**src/rtl/serial_pad_scanner.sv**
```systemverilog
// serial_pad_scanner
// Drives one shared latch/pulse pair for 1..4 serial game pads and shifts
// their frames in parallel. Frames are started by poll_req or an optional
// free-running auto-poll tick. Every output is a flop.
`timescale 1ns/1ps
module serial_pad_scanner #(
  parameter int CHANNELS     = 1,
  parameter int BITS         = 8,
  parameter int LATCH_CYCLES = 12,
  parameter int DIV          = 6,
  parameter int POLL_PERIOD  = 0
) (
  input  logic                     clk,
  input  logic                     reset_n,
  input  logic                     enable,
  input  logic                     poll_req,
  output logic                     famicom_latch,
  output logic                     famicom_pulse,
  input  logic [CHANNELS-1:0]      famicom_data,
  output logic [CHANNELS*BITS-1:0] buttons,
  output logic                     valid,
  output logic                     changed,
  output logic                     busy
);
  localparam int PMAX = (LATCH_CYCLES > DIV) ? LATCH_CYCLES : DIV;
  localparam int PW   = (PMAX > 1) ? $clog2(PMAX) : 1;
  localparam int BW   = $clog2(BITS);
  localparam int NB   = CHANNELS * BITS;
  localparam logic [PW-1:0] LATCH_LOAD = PW'(LATCH_CYCLES - 1);
  localparam logic [PW-1:0] DIV_LOAD   = PW'(DIV - 1);
  localparam logic [BW-1:0] LAST_BIT   = BW'(BITS - 1);

  typedef enum logic [2:0] {
    S_IDLE, S_LATCH, S_SETTLE, S_PULSE_HI, S_PULSE_LO, S_DONE
  } state_t;

  state_t              state_q, state_d;
  logic [PW-1:0]       phase_q, phase_d;
  logic [BW-1:0]       bit_q, bit_d;
  logic                pending_q, pending_d;
  logic [NB-1:0]       cap_q, cap_d;
  logic [NB-1:0]       buttons_q, buttons_d;
  logic                valid_q, valid_d;
  logic                changed_q, changed_d;
  logic                latch_q, latch_d;
  logic                pulse_q, pulse_d;
  logic                busy_q, busy_d;
  logic [CHANNELS-1:0] sync1_q, sync2_q;
  logic                tick;
  logic                sample;
  logic                frame_done;
  logic [BW-1:0]       sample_bit;
  logic [BITS-1:0]     bit_sel;

  // Two-flop synchroniser per channel; idles at 1 so a missing pad reads released
  always_ff @(posedge clk or negedge reset_n) begin
    if (!reset_n) begin
      sync1_q <= '1;
      sync2_q <= '1;
    end else begin
      sync1_q <= famicom_data;
      sync2_q <= sync1_q;
    end
  end

  // Auto-poll: free-running 0..POLL_PERIOD-1 counter, tick on the wrap cycle
  generate
    if (POLL_PERIOD > 0) begin : g_poll
      localparam int TW = (POLL_PERIOD > 1) ? $clog2(POLL_PERIOD) : 1;
      localparam logic [TW-1:0] POLL_LAST = TW'(POLL_PERIOD - 1);
      logic [TW-1:0] cnt_q, cnt_d;

      assign tick = (cnt_q == POLL_LAST);

      // Next count value with wrap
      always_comb begin
        cnt_d = cnt_q + TW'(1);
        if (cnt_q == POLL_LAST) cnt_d = '0;
      end

      // Counter register, runs regardless of frame activity
      always_ff @(posedge clk or negedge reset_n) begin
        if (!reset_n) cnt_q <= '0;
        else          cnt_q <= cnt_d;
      end
    end else begin : g_no_poll
      assign tick = 1'b0;
    end
  endgenerate

  // Frame sequencer: next state, phase/bit counters, request merging, sample strobes
  always_comb begin
    state_d    = state_q;
    phase_d    = phase_q;
    bit_d      = bit_q;
    pending_d  = pending_q | poll_req | tick;
    sample     = 1'b0;
    sample_bit = bit_q;
    frame_done = 1'b0;
    if (state_q != S_IDLE && !enable) begin
      // Abort: drop the frame and any request queued behind it
      state_d   = S_IDLE;
      pending_d = 1'b0;
    end else begin
      case (state_q)
        S_IDLE: begin
          if (enable && pending_d) begin
            state_d   = S_LATCH;
            phase_d   = LATCH_LOAD;
            pending_d = 1'b0;
          end
        end
        S_LATCH: begin
          if (phase_q == '0) begin
            state_d = S_SETTLE;
            phase_d = DIV_LOAD;
          end else begin
            phase_d = phase_q - PW'(1);
          end
        end
        S_SETTLE: begin
          if (phase_q == '0) begin
            sample     = 1'b1;
            sample_bit = '0;
            state_d    = S_PULSE_HI;
            phase_d    = DIV_LOAD;
            bit_d      = BW'(1);
          end else begin
            phase_d = phase_q - PW'(1);
          end
        end
        S_PULSE_HI: begin
          if (phase_q == '0) begin
            state_d = S_PULSE_LO;
            phase_d = DIV_LOAD;
          end else begin
            phase_d = phase_q - PW'(1);
          end
        end
        S_PULSE_LO: begin
          if (phase_q == '0) begin
            sample = 1'b1;
            if (bit_q == LAST_BIT) begin
              state_d    = S_DONE;
              frame_done = 1'b1;
            end else begin
              state_d = S_PULSE_HI;
              phase_d = DIV_LOAD;
              bit_d   = bit_q + BW'(1);
            end
          end else begin
            phase_d = phase_q - PW'(1);
          end
        end
        S_DONE:  state_d = S_IDLE;
        default: state_d = S_IDLE;
      endcase
    end
    // Line outputs are registered copies of the state being entered
    latch_d = (state_d == S_LATCH);
    pulse_d = (state_d == S_PULSE_HI);
    busy_d  = (state_d != S_IDLE);
  end

  // One-hot select of the bit being captured this cycle
  assign bit_sel = sample ? (BITS'(1) << sample_bit) : '0;

  genvar gi;
  generate
    for (gi = 0; gi < CHANNELS; gi++) begin : g_cap
      assign cap_d[gi*BITS +: BITS] = (cap_q[gi*BITS +: BITS] & ~bit_sel) |
                                      ({BITS{sync2_q[gi]}} & bit_sel);
    end
  endgenerate

  // Publish the inverted capture at frame end and flag a difference from the last frame
  always_comb begin
    buttons_d = buttons_q;
    valid_d   = 1'b0;
    changed_d = 1'b0;
    if (frame_done) begin
      buttons_d = ~cap_d;
      valid_d   = 1'b1;
      changed_d = (~cap_d != buttons_q);
    end
  end

  // State and output registers
  always_ff @(posedge clk or negedge reset_n) begin
    if (!reset_n) begin
      state_q   <= S_IDLE;
      phase_q   <= '0;
      bit_q     <= '0;
      pending_q <= 1'b0;
      cap_q     <= '0;
      buttons_q <= '0;
      valid_q   <= 1'b0;
      changed_q <= 1'b0;
      latch_q   <= 1'b0;
      pulse_q   <= 1'b0;
      busy_q    <= 1'b0;
    end else begin
      state_q   <= state_d;
      phase_q   <= phase_d;
      bit_q     <= bit_d;
      pending_q <= pending_d;
      cap_q     <= cap_d;
      buttons_q <= buttons_d;
      valid_q   <= valid_d;
      changed_q <= changed_d;
      latch_q   <= latch_d;
      pulse_q   <= pulse_d;
      busy_q    <= busy_d;
    end
  end

  assign famicom_latch = latch_q;
  assign famicom_pulse = pulse_q;
  assign buttons       = buttons_q;
  assign valid         = valid_q;
  assign changed       = changed_q;
  assign busy          = busy_q;

endmodule
```
**config.mk**
```make
export PLATFORM = ihp-sg13g2
export DESIGN_NAME = serial_pad_scanner
export DESIGN_NICKNAME = d
export VERILOG_FILES = /design/src/rtl/serial_pad_scanner.sv
export SDC_FILE = /design/constraint.sdc
export NUM_CORES = 1
export LEC_CHECK = 0
export BUFFER_PORTS_ARGS = -buffer_cell sg13g2_buf_2
export CAP_MARGIN = 10
export CORE_MARGIN = 22
export CORE_UTILIZATION = 50
export CTS_BUF_LIST = sg13g2_buf_4 sg13g2_buf_8 sg13g2_buf_16
export DETAILED_ROUTE_END_ITERATION = 12
export HOLD_SLACK_MARGIN = 0.1
export PLACE_DENSITY = 0.71
export SYNTH_ARGS = -nofsm -noshare
export SYNTH_HDL_FRONTEND = slang
export SYNTH_SLANG_ARGS = --single-unit
```
**constraint.sdc**
```tcl
create_clock -name clk -period 2 [get_ports clk]
set_input_delay 0 -clock clk [delete_from_list [all_inputs] [get_ports clk]]
set_output_delay 0 -clock clk [all_outputs]
set_load 0.005 [all_outputs]
```
# Yosys cells after proc, flatten, opt, wreduce, memory -nomap -nowiden
# Index checks and enable logic that the tools add are counted.
[word_totals]
regBits = 34
input_bits = 5
out_inout_bits = 13
elab_cells = 82
[op_classes]
add_sub_neg = 2
n_eq_ne = 13
shifts = 1
muxes = 33
n_bitwise = 7
n_reduce_logical = 13
[ops]
columns = ["operator", "count"]
rows = [
  ["$mux 3", 13],
  ["$and 8x8->8", 2],
  ["$mux 4", 4],
  ["$not 8->8", 2],
  ["$pmux 3 s5", 1],
  ["$mux 1", 12],
  ["$pmux 4 s3", 1],
  ["$eq 3x2->1 const B", 3],
  ["$reduce_bool 3->1", 3],
  ["$mux 8", 1],
  ["$ne 2x2->1 const B", 4],
  ["$ne 8x8->1", 1],
  ["$or 8x8->8", 1],
  ["$shl 1x3->8 const A", 1],
  ["$eq 3x1->1 const B", 2],
  ["$eq 3x3->1 const B", 2],
  ["$pmux 3 s2", 1],
  ["$reduce_and 5->1", 1],
  ["$logic_not 4->1", 1],
  ["$reduce_and 4->1", 1],
  ["$sub 4x1->4 const B", 1],
  ["$add 3x1->3 const B", 1],
  ["$logic_not 3->1", 1],
  ["$ne 3x3->1 const B", 1],
  ["other kinds (7)", 8],
]

# Longest topological paths before layout
# Gate-level depths: netlist of run 1.
[logic_depth]
depth_word = 12
mapped_depth = 10
mapped_depth_nobuf = 9

# Least setup slack after synthesis of run 1
# OpenSTA, ideal clock, no wires.
[synth_path]
path_type = "reg-to-reg"
startpoint = "reg phase_q[1]"
endpoint = "reg changed_q (netlist: changed)"
setup_time_ns = 0.124
arrival_time_ns = 1.211
required_time_ns = 1.876
setup_slack_ns = 0.665
stages_incl_launch_ff = 8
n_path_buf = 0
synth_period_minus_slack_ns = 1.335
path_cell_list = "dfrbpq_1 or4_2 nor2_2 and4_1 nand3b_1 and4_1 and4_1 a21oi_1"
[synth_between]
elab_chain_len = 12
elab_cells_between_ends = 19
cone_classes = "eq/ne (1); shift (1); mux (11); bitwise (5); reduce/logical (1)"
[synth_rtl]
columns = ["element", "line", "source"]
rows = [
  ["start, declared", "38", "logic [PW-1:0] phase_q, phase_d;"],
  ["start signal, assigned", "204", "phase_q <= phase_d;"],
  ["$logic_not 4->1 *", "122, 141", ""],
  ["$mux 3", "122", "if (phase_q == '0) begin"],
  ["$mux 3", "105", "case (state_q)"],
  ["$mux 3", "100", "if (state_q != S_IDLE && !enable) begin"],
  ["$shl 1x3->8", "166", "assign bit_sel = sample ? (BITS'(1) << sample_bit) : '0;"],
  ["$mux 8", "166", ""],
  ["$not 8->8", "171", "assign cap_d[gi*BITS +: BITS] = (cap_q[gi*BITS +: BITS] & ~bit_sel) |"],
  ["$and 8x8->8", "171", ""],
  ["$or 8x8->8", "171", ""],
  ["$not 8->8", "184", "changed_d = (~cap_d != buttons_q);"],
  ["$ne 8x8->1", "184", ""],
  ["$mux 1 *", "181", "if (frame_done) begin"],
  ["named net changed_d", "44", "logic changed_q, changed_d;"],
  ["end signal, assigned", "210", "changed_q <= changed_d;"],
  ["end, declared", "44", ""],
]
# Mark *: on every way through the listed nets, which the timed path passes. The rest lies on a longest branch.
# A chain may end at the register's enable or synchronous reset.

# Final worst setup path of run 1
# Same ends and word-level chain as after synthesis.

==> results of run 1 <==
==> worst max-delay path by stage <==
stage / endpoint
5_1_grt: changed
6_report: changed
3_5_place_dp: changed
2_1_floorplan: changed
4_1_cts: changed
3_3_place_gp: changed
==> critical path: cells and delay by family (launching register included) <==
kind            cells  cell delay [ns]
simple gates        6             1.11
flops               1             0.22
compound gates      1             0.07
==> per-stage QoR <==
step                      std cells  hold WS (ns)  utilization  cell area, sq um
after floorplan                 202        0.0508            -              3270
after global placement          221         0.110        0.534              3420
after detailed placement        221         0.111        0.534              3420
after CTS                       240         0.209        0.570              3650
after global routing            240         0.214        0.570              3650
final                           240         0.204        0.570              3650
==> power breakdown <==
part | internal, mW | switching (mW)
clock | 0.174 | 0.158
sequential | 0.973 | 0.0297
combinational | 0.0454 | 0.0621
total | 1.19 | 0.250
==> area by class of cell <==
cell class | count | area [sq um]
Sequential cell | 34 | 1670
Multi-Input combinational cell | 148 | 1460
Timing Repair Buffer | 31 | 292
Clock buffer | 9 | 131
Fill cell | 359 | 2750
Inverter | 12 | 65.3
Clock inverter | 6 | 32.7
==> sequential cells by signal (all words and copies together), names as in the netlist <==
register	count
buttons	8
bit_q	3
cap_q	8
phase_q	4
busy	1
state_q	3
pending_q	1
sync1_q	1
changed	1
famicom_pulse	1
valid	1
famicom_latch	1
sync2_q	1
==> what timing repair did <==
item                      CTS  global route
hold buffers                4             0
hold endpoints to repair   11             0
resized for setup           0             0
==> cell usage in the layout, fill, tap and decap left out, drive strengths merged, types with 5 or more instances in the layout <==
cell type  Yosys  layout
nand4          7       7
nor2b          8       8
dfrbpq        34      34
inv           12      18
a21oi         21      21
nand2         12      12
buf            8      36
o21ai         15      15
nand3          6       6
and2           8       8
nor2          29      29
xnor2          5       5
==> cell families (layout without fill, tap and decap cells) <==
group                  Yosys count  after routing  share of synthesized area
multiplexers                     4              4                     0.0222
buffers and inverters           20             58                     0.0433
AO/OA/AOI/OAI                   43             43                      0.125
AND/OR/NAND/NOR                 95             95                      0.273
flip-flops                      34             34                      0.510
XOR/XNOR                         6              6                     0.0267
==> per-layer routing <==
metal	global-route usage	up-vias	routed length (microns)
Metal1	-	796	-
Metal2	0.128	635	2790
Metal3	0.0771	15	2280
Metal4	0.000912	0	128
Metal5	0	-	0
==> qor.csv, run 1 <==
metric;value;unit
status;finished clean;
clk slew on worst S/H paths;0.04;ns
clk buf depth;2;
synth top area cells;dfrbpq_1 51%, nor2_1 6.0%, a21oi_1 5.8%;
Root Driver;buf_4;
min-delay src;sync1_q;
WHS Endpoint;sync2_q;
Sum Neg Setup Slack;0;ns
via count;1446;
Layout Skew;0.00442;ns
CTS tree;done;
critical path startpoint;phase_q[1];
Max Cap Viol;0;
Max VDD drop;3960;uV
Max-slew headroom;0.863;
pins over their fanout limit;0;
Cell Pwr Density;395;nW/um^2
final number of setup-violating endpoints;0;
Worst setup SP type;flop;
critical path cell sequence;nor4_2 -> nand2_2 -> or4_1 -> nand4_1 -> and4_1 -> and4_1 -> a21oi_1;
Rows;21;
Die X;125;microns
CORE AREA;6400;sq um
Crit path top cell by count;and4_1;
Yosys cell types;33;
Avg Cell Area, Syn;16.2;sq um
worst r2r dst;changed;
reg2reg setup slack;0.47;ns
Critical R2R Launch;phase_q[1];
Sink Count;34;
Clock Latency Late Sink;0.22;ns
final RePlAce weighted congestion;0.479;
First-pass DRT Iterations;4;
die area;15600;sq um
Pleak;187;nW
Worst Tran Pin Value;0.344;ns
synth cell count leaders;34 x dfrbpq_1, 27 x nor2_1, 21 x a21oi_1, 15 x o21ai_1, 12 x inv_1;
worst slack at placement;0.483;ns
first-pass GRT wire length;8730;microns
routed vias/inst;6.03;
Max Slew Vio Count;0;
worst r2r path cells;7;
Syn Inst Count;202;
Top FF cell, synth;dfrbpq_1;
fmax;654;MHz
fraction of layout cells with a size suffix above 1;0.138;
Port Buffers;17;
# Taps;0;
Hold Path Class;reg2reg;
wire per inst;21.7;microns
H-tree Lvls;3;
crit path kind;reg2reg;
routed wire length;5210;microns
hold depth;0;
Setup WS post-layout;0.472;ns
Die Ht;125;microns
Setup Buffers After CTS;0;
initial antenna violation count;0;
Initial Util;0.510;
FF+latch count, synth;34;
vias in the first global route;1470;
clock buffer count from CTS;9;
Net count, final;241;
antenna violation net count after detailed routing;0;
cell with the most instances after synthesis;dfrbpq_1;
CP arrival;1.63;ns
CP Capture Type;flop;
CP max FO;8;
# IOs;18;
period utilisation layout;0.764;
GRT Total Usage;0.0498;
final hold vios;0;
area delta synth->final;11.6;%
antenna fix cells;0;
largest net degree at the start of global routing;9;
Period minus WS final;1.53;ns
1st-iter DRT viols;53;
Max stage delay cell, worst path;nor4_2;
data required time of the worst path;2.10;ns
Slowest Stage Delay on Critical Path;0.33;ns
post-detail-place hpwl;3950;microns
Total Power;1.44;mW
Yosys top cell by area;dfrbpq_1;
Synth Net Count;207;
YS warnings;1;
Yosys top cell area share;0.510;
sequential area share after synthesis;0.510;
post-synthesis cell area;3270;sq um
DRC errors left;0;
RSZ-0062 raised after global routing;false;
Remaining Overflow, GRT;0;
Note: power is estimated with default switching activity, not from simulation.
==> inputs of run 2 (changes only) <==
Clock period 2 ns to 1.55 ns, I/O delays scaled along.
==> qor.csv, run 2 (synthesized netlist as in run 1, its figures left out) <==
metric;value;unit;change
Rows;21;;unchanged
CP Capture Type;flop;;
clk slew on worst S/H paths;0.04;ns;about the same
area delta synth->final;15.3;%;
fmax;688;MHz;+5.2%
Cell Pwr Density;499;nW/um^2;+26%
clk buf depth;2;;unchanged
hold depth;0;;unchanged
critical path startpoint;phase_q[1];;
Pleak;181;nW;-3.5%
Die Ht;125;microns;unchanged
Sw Share;0.176;;+0.00253
Port Buffers;17;;unchanged
Remaining Overflow, GRT;0;;unchanged
Sink Count;34;;unchanged
fraction of layout cells with a size suffix above 1;0.138;;+0.000295
reg2reg setup slack;0.1;ns;-0.37 ns
crit path kind;reg2reg;;
# IOs;18;;unchanged
Gate power share;0.081;;+0.006
routed vias/inst;6.00;;-0.48%
data required time of the worst path;1.65;ns;-0.45 ns
status;finished clean;;
worst path bufs/invs;0;;unchanged
Die X;125;microns;unchanged
H-tree Lvls;3;;unchanged
Metal2 WL;2800;microns;about the same
post-detail-place hpwl;3890;microns;-1.4%
Max VDD drop;2620;uV;-34%
CP max FO;6;;-2
critical path cell sequence;or4_2 -> nor2_2 -> and4_2 -> nand3b_1 -> and4_1 -> and4_1 -> a21oi_1;;
pins over their fanout limit;0;;unchanged
final hold vios;0;;unchanged
routed wire length;5320;microns;+2.2%
CORE AREA;6400;sq um;unchanged
antenna violation net count after detailed routing;0;;unchanged
Max Slew Vio Count;0;;unchanged
Switch Pwr;0.330;mW;+32%
wire per inst;20.9;microns;-3.5%
Root Driver;buf_4;;
Final Cell Area;3770;sq um;+3.3%
DR WL Metal4;65;microns;-49%
P_int;1.55;mW;+30%
Max Cap Viol;0;;unchanged
GRT Total Usage;0.0502;;+0.000392
antenna fix cells;0;;unchanged
largest net degree at the start of global routing;9;;unchanged
worst r2r path cells;7;;unchanged
commonest non-fill, non-tap cell in the layout;dfrbpq_1;;
final number of setup-violating endpoints;0;;unchanged
fin util;0.588;;+0.0187
Max stage delay cell, worst path;or4_2;;
Critical R2R Launch;phase_q[1];;
worst r2r dst;changed;;
CP arrival;1.56;ns;-0.07 ns
area post-placement;3470;sq um;+1.5%
initial antenna violation count;0;;unchanged
Slowest Stage Delay on Critical Path;0.31;ns;-0.02 ns
most frequent cells in the layout;34 x dfrbpq_1, 27 x nor2_1, 22 x buf_1, 21 x a21oi_1, 18 x inv_1;;
Period minus WS final;1.45;ns;-0.0754 ns
# Taps;0;;unchanged
Clock Latency Late Sink;0.22;ns;about the same
Worst Tran Pin Value;0.272;ns;-0.0721 ns
Layout Skew;0.00485;ns;+0.000430 ns
CP Capture Point;changed;;
CTS tree;done;;
Crit path top cell by count;and4_1;;
critical path depth;7;;unchanged
Worst setup SP type;flop;;
1st-iter DRT viols;74;;+40%
Hold Path Class;reg2reg;;
Clk pwr share;0.230;;about the same
sequential share of power;0.689;;-0.006
via count;1523;;+5.3%
Metal3 wire length;2460;microns;+7.6%
First-pass DRT Iterations;4;;unchanged
die area;15600;sq um;unchanged
period utilisation layout;0.937;;+0.173
Initial Util;0.510;;unchanged
clock buffer count from CTS;9;;unchanged
RSZ-0062 raised after global routing;false;;
Max-slew headroom;0.892;;+0.0287
Net count, final;255;;+5.8%
final RePlAce weighted congestion;0.477;;-0.50%
Sum Neg Setup Slack;0;ns;unchanged
first-pass GRT wire length;8680;microns;-0.57%
Top delay family on crit path;simple AND/OR/NAND/NOR gates;;
vias in the first global route;1503;;+2.2%
DRC errors left;0;;unchanged
[run 2: metrics by stage]
stage / setup WS, ns / hold WS [ns] / cells / power (mW)
floorplan: 0.215 / 0.0508 / 202 / 1.39
global placement: 0.125 / 0.109 / 228 / 1.44
detailed placement: 0.0886 / 0.110 / 228 / 1.44
CTS: 0.0747 / 0.198 / 248 / 1.89
global route: 0.00296 / 0.210 / 254 / 1.96
finish: 0.0971 / 0.199 / 254 / 1.88
[run 2: what timing repair did]
item                                    in CTS  in global routing
setup buffers                                0                  6
hold buffers                                 5                  0
hold endpoints to repair                     9                  0
gates resized for setup                      0                  1
endpoints found under the setup margin       0                  1
[run 2: worst min path at each step]
| stage | start | to |
|---|---|---|
| 4_1_cts | sync1_q | sync2_q |
| 5_1_grt | sync1_q | sync2_q |
| 2_1_floorplan | famicom_data | sync1_q |
| 3_3_place_gp | famicom_data | sync1_q |
| 3_5_place_dp | famicom_data | sync1_q |
| 6_report | sync1_q | sync2_q |
[run 2: area by class of cell]
cell class,count,area (sq um)
inverters,12,65.3
flip-flops and latches,34,1670
fillers,356,2630
repair buffers,45,410
clock inverters,6,32.7
clock buffers,9,131
multi-input cells,148,1460
[run 2: layer usage]
layer   global-route usage  up-vias  share of wire
Metal1                   -      823              -
Metal2               0.121      690           0.53
Metal3              0.0844       10           0.46
Metal4                   0        0          0.012
Metal5                   0        -              0
[run 2: power by group through the flow]
stage                     clock network, mW  logic, mW  registers (mW)
after CTS                             0.447      0.153            1.29
after floorplan                           0     0.0893            1.30
after global placement                    0      0.137            1.30
final                                 0.432      0.152            1.29
after detailed placement                  0      0.137            1.31
after global routing                  0.486      0.173            1.30
==> inputs of run 3 (changes only) <==
Settings changed: PLACE_DENSITY 0.71 to 0.69.
==> qor.csv, run 3 (synthesized netlist as in run 1, its figures left out) <==
metric;value;unit;change
area post-placement;3470;sq um;about the same
RSZ-0062 raised after global routing;false;;
final number of setup-violating endpoints;0;;unchanged
Max stage delay cell, worst path;or4_2;;
post-detail-place hpwl;4250;microns;+9.2%
pins over their fanout limit;0;;unchanged
Setup WS post-layout;0.0934;ns;-0.00366 ns
antenna fix cells;0;;unchanged
Period minus WS final;1.46;ns;+0.00366 ns
worst slack at placement;0.100;ns;+0.0117 ns
routed vias/inst;6.20;;+3.4%
fin util;0.582;;-0.00652
Die X;125;microns;unchanged
clk slew on worst S/H paths;0.04;ns;about the same
Sum Neg Setup Slack;0;ns;unchanged
# IOs;18;;unchanged
Rows;21;;unchanged
Max-slew headroom;0.900;;+0.00833
Initial Util;0.510;;unchanged
1st-iter DRT viols;102;;+38%
Final Cell Area;3720;sq um;-1.1%
Sink Count;34;;unchanged
# Taps;0;;unchanged
CTS tree;done;;
antenna violation net count after detailed routing;0;;unchanged
clk buf depth;2;;unchanged
Worst Tran Pin Value;0.251;ns;-0.0209 ns
Hold Path Class;reg2reg;;
Root Driver;buf_4;;
DRC errors left;0;;unchanged
Clock Latency Late Sink;0.23;ns;about the same
largest net degree at the start of global routing;9;;unchanged
final RePlAce weighted congestion;0.476;;-0.15%
Metal2 WL;3040;microns;+8.8%
wire per inst;22.5;microns;+7.3%
CP Capture Type;flop;;
area delta synth->final;14.0;%;
final hold vios;0;;unchanged
GRT Total Usage;0.0522;;+0.00203
first-pass GRT wire length;8970;microns;+3.3%
Metal3 wire length;2400;microns;-2.5%
period utilisation layout;0.940;;+0.00236
Crit path top cell by count;and4_1;;
clock buffer count from CTS;9;;unchanged
Max Cap Viol;0;;unchanged
fmax;687;MHz;-0.25%
vias in the first global route;1498;;-0.33%
DR WL Metal4;132;microns;+100%
First-pass DRT Iterations;4;;unchanged
Cell Pwr Density;503;nW/um^2;+0.89%
critical path cell sequence;or4_2 -> nor2_2 -> and4_1 -> nand3b_1 -> and4_1 -> and4_1 -> a21oi_1;;
crit path kind;reg2reg;;
via count;1538;;+0.98%
worst path bufs/invs;0;;unchanged
Slowest Stage Delay on Critical Path;0.30;ns;about the same
CP arrival;1.56;ns;about the same
initial antenna violation count;0;;unchanged
most frequent cells in the layout;34 x dfrbpq_1, 27 x nor2_1, 20 x a21oi_1, 19 x buf_2, 18 x inv_1;;
Max VDD drop;3260;uV;+24%
data required time of the worst path;1.66;ns;about the same
CP max FO;5;;-1
Pleak;184;nW;+1.7%
die area;15600;sq um;unchanged
Port Buffers;17;;unchanged
commonest non-fill, non-tap cell in the layout;dfrbpq_1;;
routed wire length;5570;microns;+4.7%
Layout Skew;0.00605;ns;+0.00120 ns
Max Slew Vio Count;0;;unchanged
Die Ht;125;microns;unchanged
Top delay family on crit path;simple AND/OR/NAND/NOR gates;;
H-tree Lvls;3;;unchanged
Worst setup SP type;flop;;
Remaining Overflow, GRT;0;;unchanged
CORE AREA;6400;sq um;unchanged
Net count, final;249;;-2.4%
status;finished clean;;
fraction of layout cells with a size suffix above 1;0.149;;+0.0114
## run 3: worst paths after layout
check,startpoint,end,slack [ns],depth (start not counted)
max in group asynchronous,reset_n,bit_q[0],0.70,4
setup / recovery,phase_q[0],changed,0.09,7
min in group asynchronous,reset_n,cap_q[1],0.37,2
hold / removal,sync1_q,sync2_q,0.21,0
hold reg to reg,sync1_q,sync2_q,0.21,0
setup reg to reg,phase_q[0],changed,0.09,7
## run 3: where the power goes
group	switching [mW]	internal, mW
clock	0.213	0.224
combinational	0.0817	0.0597
sequential	0.0403	1.26
## run 3: cell type report
class                   count  area, sq um
multi-input cells         148         1480
inverters                  12         65.3
clock inverters             6         32.7
fillers                   358         2680
clock buffers               9          131
repair buffers             39          354
flip-flops and latches     34         1670
## run 3: through the flow
step,cells,total power [mW],hold slack (ns)
after detailed placement,228,1.44,0.114
after floorplan,202,1.39,0.0508
after global routing,248,1.95,0.214
after CTS,247,1.89,0.210
final,248,1.87,0.205
after global placement,228,1.44,0.112
## run 3: repair_timing
item / in CTS / in global routing
setup endpoints to repair: 0 / 1
endpoints found under the hold margin: 14 / 0
resized for setup: 0 / 3
setup buffers: 0 / 1
hold buffers: 4 / 0
## run 3: metal layers
metal   up-vias  GRT usage  part of all wire
Metal5        -          0                 0
Metal3       35     0.0784              0.43
Metal2      687      0.138              0.55
Metal4        0          0             0.024
Metal1      816          -                 -
